==> config.mk <==
export PLATFORM = asap7
export DESIGN_NAME = instr_fetch_unit
export DESIGN_NICKNAME = d
export VERILOG_FILES = /design/src/rtl/fetch_pkg.sv /design/src/rtl/fetch_queue.sv /design/src/rtl/instr_fetch_unit.sv
export SDC_FILE = /design/constraint.sdc
export NUM_CORES = 1
export LEC_CHECK = 0
export BUFFER_PORTS_ARGS = -buffer_cell BUFx4_ASAP7_75t_R
export CORE_UTILIZATION = 30
export CORNER = WC
export CTS_CLUSTER_SIZE = 28
export DETAILED_ROUTE_END_ITERATION = 12
export PLACE_DENSITY = 0.49
export SETUP_SLACK_MARGIN = 30.0
export SLEW_MARGIN = 10
export SYNTH_ARGS = -nofsm -noshare
export SYNTH_HDL_FRONTEND = slang
export SYNTH_SLANG_ARGS = --single-unit
export TNS_END_PERCENT = 100
==> constraint.sdc <==
# times in ps, capacitances in fF
create_clock -name clk -period 470 [get_ports clk]
set_input_delay 47 -clock clk [delete_from_list [all_inputs] [get_ports clk]]
set_output_delay 47 -clock clk [all_outputs]
set_load 5 [all_outputs]
==> src/rtl/fetch_pkg.sv <==
// fetch_pkg: shared widths and opcode constants for the instruction fetch unit.
// Contents: default PC/instruction widths, opcode field position, the
// opcodes the fetch path cares about, and an opcode extraction helper.
package fetch_pkg;

    localparam int PC_W    = 8;
    localparam int INSTR_W = 16;

    localparam int OPC_MSB = 15;
    localparam int OPC_LSB = 12;

    localparam logic [3:0] OPC_HALT = 4'b0111;
    localparam logic [3:0] OPC_JUMP = 4'b0010;
    localparam logic [3:0] OPC_BEQ  = 4'b1000;

    function automatic logic [3:0] opcode(input logic [INSTR_W-1:0] w);
        return w[OPC_MSB:OPC_LSB];
    endfunction

endpackage

==> src/rtl/fetch_queue.sv <==
// fetch_queue: synchronous FIFO holding {pc, instr} prefetch entries.
// Ports:
//   clk, reset      clock, asynchronous active-low reset
//   push, wdata     write one entry at the tail
//   pop             remove the head entry
//   flush           discard every entry (wins over push/pop)
//   rdata           head entry (stale when empty)
//   count           occupied entries
module fetch_queue #(
    parameter int W     = 24,
    parameter int DEPTH = 4
) (
    input  logic                     clk,
    input  logic                     reset,
    input  logic                     push,
    input  logic [W-1:0]             wdata,
    input  logic                     pop,
    input  logic                     flush,
    output logic [W-1:0]             rdata,
    output logic [$clog2(DEPTH):0]   count
);

    localparam int AW = $clog2(DEPTH);
    localparam logic [AW:0] FULL = (AW+1)'(DEPTH);

    logic [W-1:0]  mem_q [DEPTH];
    logic [W-1:0]  mem_d [DEPTH];
    logic [AW-1:0] wr_q, wr_d, rd_q, rd_d;
    logic [AW:0]   cnt_q, cnt_d;

    always_comb begin
        mem_d = mem_q;
        if (push && !flush)
            mem_d[wr_q] = wdata;
        wr_d  = flush ? '0 : push ? wr_q + 1'b1 : wr_q;
        rd_d  = flush ? '0 : pop ? rd_q + 1'b1 : rd_q;
        cnt_d = flush ? '0 : cnt_q + {{AW{1'b0}}, push} - {{AW{1'b0}}, pop};
    end

    always_ff @(posedge clk or negedge reset) begin
        if (!reset) begin
            mem_q <= '{default: '0};
            wr_q  <= '0;
            rd_q  <= '0;
            cnt_q <= '0;
        end else begin
            mem_q <= mem_d;
            wr_q  <= wr_d;
            rd_q  <= rd_d;
            cnt_q <= cnt_d;
        end
    end

    assign rdata = mem_q[rd_q];
    assign count = cnt_q;

    // The issue credit in the parent must make this unreachable.
    assert property (@(posedge clk) disable iff (!reset) !(push && !flush && cnt_q == FULL));

endmodule

==> src/rtl/instr_fetch_unit.sv <==
// instr_fetch_unit: fetch PC, instruction memory requests and prefetch queue
// feeding the control unit over a valid/ready handshake.
// Optional feature: INSTR_FETCH_HALT_DETECT_EN stops fetch on a halt opcode.
// Ports:
//   clk, reset                  clock, asynchronous active-low reset
//   imem_req, imem_addr         read request to instruction memory
//   imem_rdata                  read data, one cycle after imem_req
//   instr, instr_pc             queue head instruction and its address
//   instr_valid, instr_ready    head handshake with the control unit
//   redirect, redirect_pc       taken jump/branch: flush and refetch
//   q_count                     occupied queue entries
//   halted                      fetch stopped on a halt opcode
module instr_fetch_unit #(
    parameter int PC_W    = fetch_pkg::PC_W,
    parameter int INSTR_W = fetch_pkg::INSTR_W,
    parameter int DEPTH   = 4
) (
    input  logic                     clk,
    input  logic                     reset,
    output logic                     imem_req,
    output logic [PC_W-1:0]          imem_addr,
    input  logic [INSTR_W-1:0]       imem_rdata,
    output logic [INSTR_W-1:0]       instr,
    output logic [PC_W-1:0]          instr_pc,
    output logic                     instr_valid,
    input  logic                     instr_ready,
    input  logic                     redirect,
    input  logic [PC_W-1:0]          redirect_pc,
    output logic [$clog2(DEPTH):0]   q_count,
    output logic                     halted
);

    import fetch_pkg::*;

    localparam int CW = $clog2(DEPTH) + 1;

    logic [PC_W-1:0] fetch_pc_q, fetch_pc_d, infl_pc_q, infl_pc_d;
    logic            inflight_q, inflight_d, drop_q, drop_d, halted_q, halted_d;
    logic            issue, push, pop, halt_hit;
    logic [CW-1:0]   credit;

    always_comb begin
        // Occupied plus in-flight slots: never request more than the queue holds.
        credit = q_count + {{(CW-1){1'b0}}, inflight_q};
        issue  = reset && !halted_q && !redirect && credit < CW'(DEPTH);
        // A word returning in a redirect cycle is discarded by the flush itself;
        // no request is issued then, so nothing lands after the redirect.
        push   = inflight_q && !drop_q && !redirect;
        pop    = instr_valid && instr_ready;
`ifdef INSTR_FETCH_HALT_DETECT_EN
        halt_hit = push && opcode(imem_rdata) == OPC_HALT;
`else
        halt_hit = 1'b0;
`endif
        fetch_pc_d = redirect ? redirect_pc : issue ? fetch_pc_q + 1'b1 : fetch_pc_q;
        inflight_d = issue;
        infl_pc_d  = issue ? fetch_pc_q : infl_pc_q;
        // The word requested alongside the halt push is the only one still in flight.
        drop_d     = redirect ? 1'b0 : (halt_hit && issue) ? 1'b1 : inflight_q ? 1'b0 : drop_q;
        halted_d   = redirect ? 1'b0 : halt_hit ? 1'b1 : halted_q;
    end

    always_ff @(posedge clk or negedge reset) begin
        if (!reset) begin
            fetch_pc_q <= '0;
            infl_pc_q  <= '0;
            inflight_q <= 1'b0;
            drop_q     <= 1'b0;
            halted_q   <= 1'b0;
        end else begin
            fetch_pc_q <= fetch_pc_d;
            infl_pc_q  <= infl_pc_d;
            inflight_q <= inflight_d;
            drop_q     <= drop_d;
            halted_q   <= halted_d;
        end
    end

    fetch_queue #(
        .W     (PC_W + INSTR_W),
        .DEPTH (DEPTH)
    ) u_queue (
        .clk   (clk),
        .reset (reset),
        .push  (push),
        .wdata ({infl_pc_q, imem_rdata}),
        .pop   (pop),
        .flush (redirect),
        .rdata ({instr_pc, instr}),
        .count (q_count)
    );

    assign imem_req    = issue;
    assign imem_addr   = fetch_pc_q;
    assign instr_valid = q_count != '0;
    assign halted      = halted_q;

endmodule

After elaboration in Yosys (flattened, before gate mapping)

Cells that the tools add are included.
Widths: inputs -> output; s select.

Bits in registers: 121
Bits of input ports: 28
Output and inout port bits: 38
Word-level logic and storage cells: 52

$add $sub $neg: 6
$lt $le $gt $ge: 4
Mux-type cells: 15
Bitwise gates (word level): 2
Reduce and logical (&&, ||, !) cells: 14

Operators with widths:

| kind                | number |
|---|---|
| $bwmux 96           | 1 |
| $mux 24             | 3 |
| $bmux 24 s2         | 1 |
| $demux 24 s2        | 1 |
| $mux 8              | 2 |
| $add 8x1->8 const B | 1 |
| $mux 2              | 4 |
| $reduce_bool 2->1   | 4 |
| $logic_and 1x1->1   | 7 |
| $add 3x1->3         | 2 |
| $ge 3x3->1 const B  | 2 |
| $not 2->3           | 2 |
| $add 2x1->2 const B | 2 |
| $lt 3x1->1 const B  | 1 |
| $lt 3x3->1 const B  | 1 |
| $mux 3              | 1 |
| $reduce_bool 3->1   | 1 |
| $sub 3x1->3         | 1 |
| $logic_not 1->1     | 2 |
| $mux 1              | 2 |

Depth between registers and ports, before layout

Depth in word-level cells: 6
Mapped depth: 7
Depth with buffers taken out: 7

Cells and area by module

From an unflattened synthesis, not the netlist that was laid out.

Cell total of the unflattened synthesis: 708
Area total of the unflattened synthesis: 97.030 µm²

Modules (own cells, without submodules):

| module           | instances | cells each | area an instance (µm²) | seq. area each (µm²) |
|---|---|---|---|---|
| fetch_queue      | 1         | 609        | 83.529                 | 39.045 |
| instr_fetch_unit | 1         | 99         | 13.501                 | 6.444 |

Worst setup path after synthesis

Ideal clock, no wire load.

Path type: register to register
Start point: register u_queue.cnt_q[2] (netlist: u_queue.count[2])
End point: register u_queue.cnt_q[2] (netlist: u_queue.count[2])
Setup time: 33.9 ps
Data arrival time: 378.4 ps
Data required time: 436.1 ps
Setup slack: 57.7 ps
Stages on the path, launching flop included: 8
Period minus slack after synthesis: 412.3 ps
Cell sequence: DFFASRHQNx1 -> NAND2x1 -> AO21x1 -> NAND2x1 -> FAx1 -> XNOR2x2 -> XNOR2x2 -> AND2x2

Word-level cells in the longest chain between the ends: 4
Elaborated cells on any way between the ends: 5
Those cells by class: add/sub: 2; mux: 1; reduce/logical: 2

RTL lines:

| what                                                | line              | text |
|---|---|---|
| start: declaration                                  | fetch_queue.sv:29 | `logic [AW:0] cnt_q, cnt_d;` |
| start signal: assignment                            | fetch_queue.sv:50 | `cnt_q <= cnt_d;` |
| branches (longest 2 deep; another with $add 3x1->3) | n/a               |  |
| $sub 3x1->3 (*)                                     | fetch_queue.sv:37 | `cnt_d = flush ? '0 : cnt_q + {{AW{1'b0}}, push} - {{AW{1'b0}}, pop};` |
| $mux 3 (*)                                          | fetch_queue.sv:37 |  |
| named net u_queue.cnt_d[2]                          | fetch_queue.sv:29 |  |

Mark *: on every way through the listed nets, which the timed path passes.
A chain may end at the register's enable or synchronous reset.

Worst setup path after layout

Start point: register u_queue.rd_q[0]
End point: output instr_pc[5]

Word-level cells in the longest chain between the ends: 4

RTL lines:

| what                                       | line                   | text |
|---|---|---|
| start: declaration                         | fetch_queue.sv:28      | `logic [AW-1:0] wr_q, wr_d, rd_q, rd_d;` |
| start signal: assignment                   | fetch_queue.sv:49      | `rd_q <= rd_d;` |
| $not 2->3 (not written as such)            | fetch_queue.sv:54      | `assign rdata = mem_q[rd_q];` |
| $bmux 24 s2                                | fetch_queue.sv:54      |  |
| $mux 24 (not written as such) (2 in a row) | fetch_queue.sv:54      |  |
| end: declaration                           | instr_fetch_unit.sv:24 | `output logic [PC_W-1:0] instr_pc,` |

Every way passes these cells. The select of a mux whose other input is x is not followed.

==> results.md <==
* Failing checks: setup timing
* Arrival time at the worst endpoint at 442 ps
* Hold_ws at 7.50 ps
* Vias in the first global route at 6077
* Netlist Area Pre-Place at 91.0 um^2
* Maximum Capacitance Violations at 0
* Final Max Slew Viols at 0
* Site Rows at 64
* Reg clk slew, reported paths at 22 ps
* Post-synth cell types at 33
* Area of the core at 300 um^2
* Final Critical Period at 489 ps
* Clk_skew at 7.58 ps
* Initial drt markers at 142
* Crit-path max FO at 8
* Total Negative Setup Slacks at -308 ps
* Pleak at 1300 nW
* Final-layout fill cell count at 1515
* CP Class: reg2out
* Syn. warnings at 1
* Nature of the critical path endpoint: output port
* First-pass GRT wire length at 3.26 mm
* XOR/XNOR Fraction of Synth Area at 1.25%
* Share of cells above drive strength 1 at 36.6%
* Num CTS Buffers at 17
* Height of the die at 19.4 um
* Largest net degree at the start of global routing at 62
* Adder-cell area share of the yosys netlist at 0.224%
* Final WL at 2.10 mm
* Simple-gate share of the synthesized area at 19.5%
* Post-Syn Instances at 623
* Clk sinks at 120
* Worst EP required at 423 ps
* Number of synthesized register bits at 120
* Hold wc startpoint: redirect_pc[1]
* Synth Area per Inst at 0.146 um^2
* Clk Latency, worst-skew pair at 122 ps
* Gr ovfl total at 0
* RSZ-0062 raised after global routing: yes
* Reg2reg start: u_queue.count[0]
* Total number of vias at 6492
* # DRC at 0
* Largest family of logic cells by synthesized area: compound AO/OA/AOI/OAI gates
* Outcome: finished with violations
* Drt first pass iters at 3
* H-tree depth at 4
* Maximum clock path buffer count at 2
* # diodes at 0
* Gr usage total at 6.87%
* Die area at 377 um^2
* Area of the multi-input gates at 39.8 um^2
* Crit path launch type: register
* Post-synthesis compound-gate area fraction at 22.4%
* Period utilization at 104%
* PwrDens at 9350 mW/mm^2
* Worst setup path start: u_queue.rd_q[0]
* Max VDD drop at 3170 uV
* Slack of the critical path at -19.1 ps
* Vias per cell at 6.34
* Top FF cell, synth: DFFASRHQNx1
* Clk root buf: BUFx4
* Initial cell density of the core at 30.3%
* Layout area overhead at 30.5%
* IO Port Bufs at 64
* Nets@finish at 912
* Post-synth ARST share at 100%
* Max-slew headroom at 41.3%
* FF/Latch Area at 45.5 um^2
* Routed wire per std cell at 2.05 um
* Die X at 19.4 um
* Post-DP HPWL at 1.28 mm
* GP Congestion at 0.522
* Final hold violations at 0
* Setup violators final at 24
* Routed Antenna Nets at 0
* Max Clk Rate at 2040 MHz
* Worst slew pin tran at 188 ps
* Top-level port count at 66
* TritonCTS clock tree: built
* Min-delay worst type: in2reg
* Sequential area share after synthesis at 50.0%
==> cells in the mapped netlist, types with 2 or more instances <==
master         n  area (um^2)
OAI21x1       10         1.17
OR2x2          9        0.787
OA31x2         5         1.09
AND4x1         5        0.510
OA211x2       25         2.92
OA21x2        11         1.12
INVx1         59         2.58
AOI21x1       33         3.85
DFFASRHQNx1  120         45.5
XNOR2x2        5        0.802
AO221x1        5        0.729
BUFx2         35         2.55
NAND2x1       37         3.24
BUFx3          6        0.525
AND3x1        15         1.31
NOR2x1        50         4.37
OR3x1          4        0.350
AND2x2        64         5.60
AND5x1         2        0.233
BUFx6f         2        0.292
NOR3x1         2        0.321
OR4x1          7        0.714
AO21x1       102         8.92
==> final timing paths <==
path                                endpoint  slack, ps  cells after the start
setup / recovery                 instr_pc[5]        -19                      6
hold / removal                  imem_addr[1]          8                      3
setup reg to reg            u_queue.count[2]         48                      8
hold reg to reg            u_queue.mem_q[69]         81                      1
max in group asynchronous  u_queue.mem_q[47]        386                      3
min in group asynchronous  u_queue.mem_q[49]         13                      3
==> state kept, by name (all words and copies together) (netlist names) <==
name / flops
u_queue.rd_q: 2
imem_addr: 8
u_queue.mem_q: 96
infl_pc_q: 8
inflight_q: 1
u_queue.count: 3
u_queue.wr_q: 2
==> stage by stage <==
step	worst slack, ps	utilization, %	power (mW)	cells	area, um^2
final	-19.1	39.5	1.11	1024	119
after global routing	-35.5	39.5	1.15	1024	119
after floorplan	57.7	-	0.672	742	96.2
after CTS	-29.4	39.1	1.11	1017	117
after detailed placement	45.4	35.1	0.782	920	106
after global placement	49.1	35.1	0.782	920	106
==> repair_timing <==
item	in CTS	in global routing
hold buffers	56	1
setup buffers	7	5
pin swaps	2	5
hold endpoints to repair	93	1
resized for setup	63	15
cloned	2	1
setup endpoints to repair	25	26
==> layer usage <==
metal,share of wire (%),vias to the layer above,global-route usage [%],wire length (um)
M5,1.9,0,1.59,39
M1,-,2463,-,-
M3,49,252,13.8,1020
M4,5.5,43,1.88,116
M2,44,3734,16.2,915
M7,0,-,0,0
M6,0,0,0,0
==> critical path, cell delays in order (launching register included) <==
cell,delay [ps]
DFFASRHQNx1,86
BUFx6f,42
BUFx16f,38
NAND2x1,15
OA211x2,53
AO21x1,43
BUFx6f,35
==> layout by cell type, fill, tap and decap left out, drive strengths merged <==
cell type / n
AO211: 1
AND4: 5
XOR2: 1
TIELO: 1
OA211: 25
NOR2: 50
OA21: 11
OR3: 4
NAND2: 38
BUF: 190
AO221: 5
INV: 66
AND2: 64
FA: 1
XNOR2: 6
AND5: 2
AND3: 15
NAND3: 1
AO222: 1
TIEHI: 120
OAI21: 10
DFFASRHQN: 120
OA31: 5
AO21: 102
NOR3: 2
AOI21: 33
OR2: 9
OR4: 7
AOI211: 1
==> cell families (layout without fill, tap and decap cells) <==
kind of cell	after synthesis	in the layout
and+or+nand+nor	197	197
AOI/OAI and AO/OA	194	194
DFF	120	120
buffers and inverters	102	256
xor gates and xnor gates	7	7
other	2	121
adders and majority gates	1	1
==> report_power, final <==
group / internal (mW) / leakage [nW] / switching (mW) / total, mW
Combinational: 0.242 / 894 / 0.227 / 0.470
Sequential: 0.312 / 295 / 0.0550 / 0.368
Clock: 0.170 / 109 / 0.102 / 0.273
==> cell type report <==
cell class	count	area share, %
clock buffer	25	4.05
clock inverter	7	0.528
inverter	59	2.20
multi-input combinational	399	33.5
sequential	120	38.3
tap	128	3.14
tie	121	4.46
timing repair buffer	165	13.8
Power figures use the tool's default switching activity.
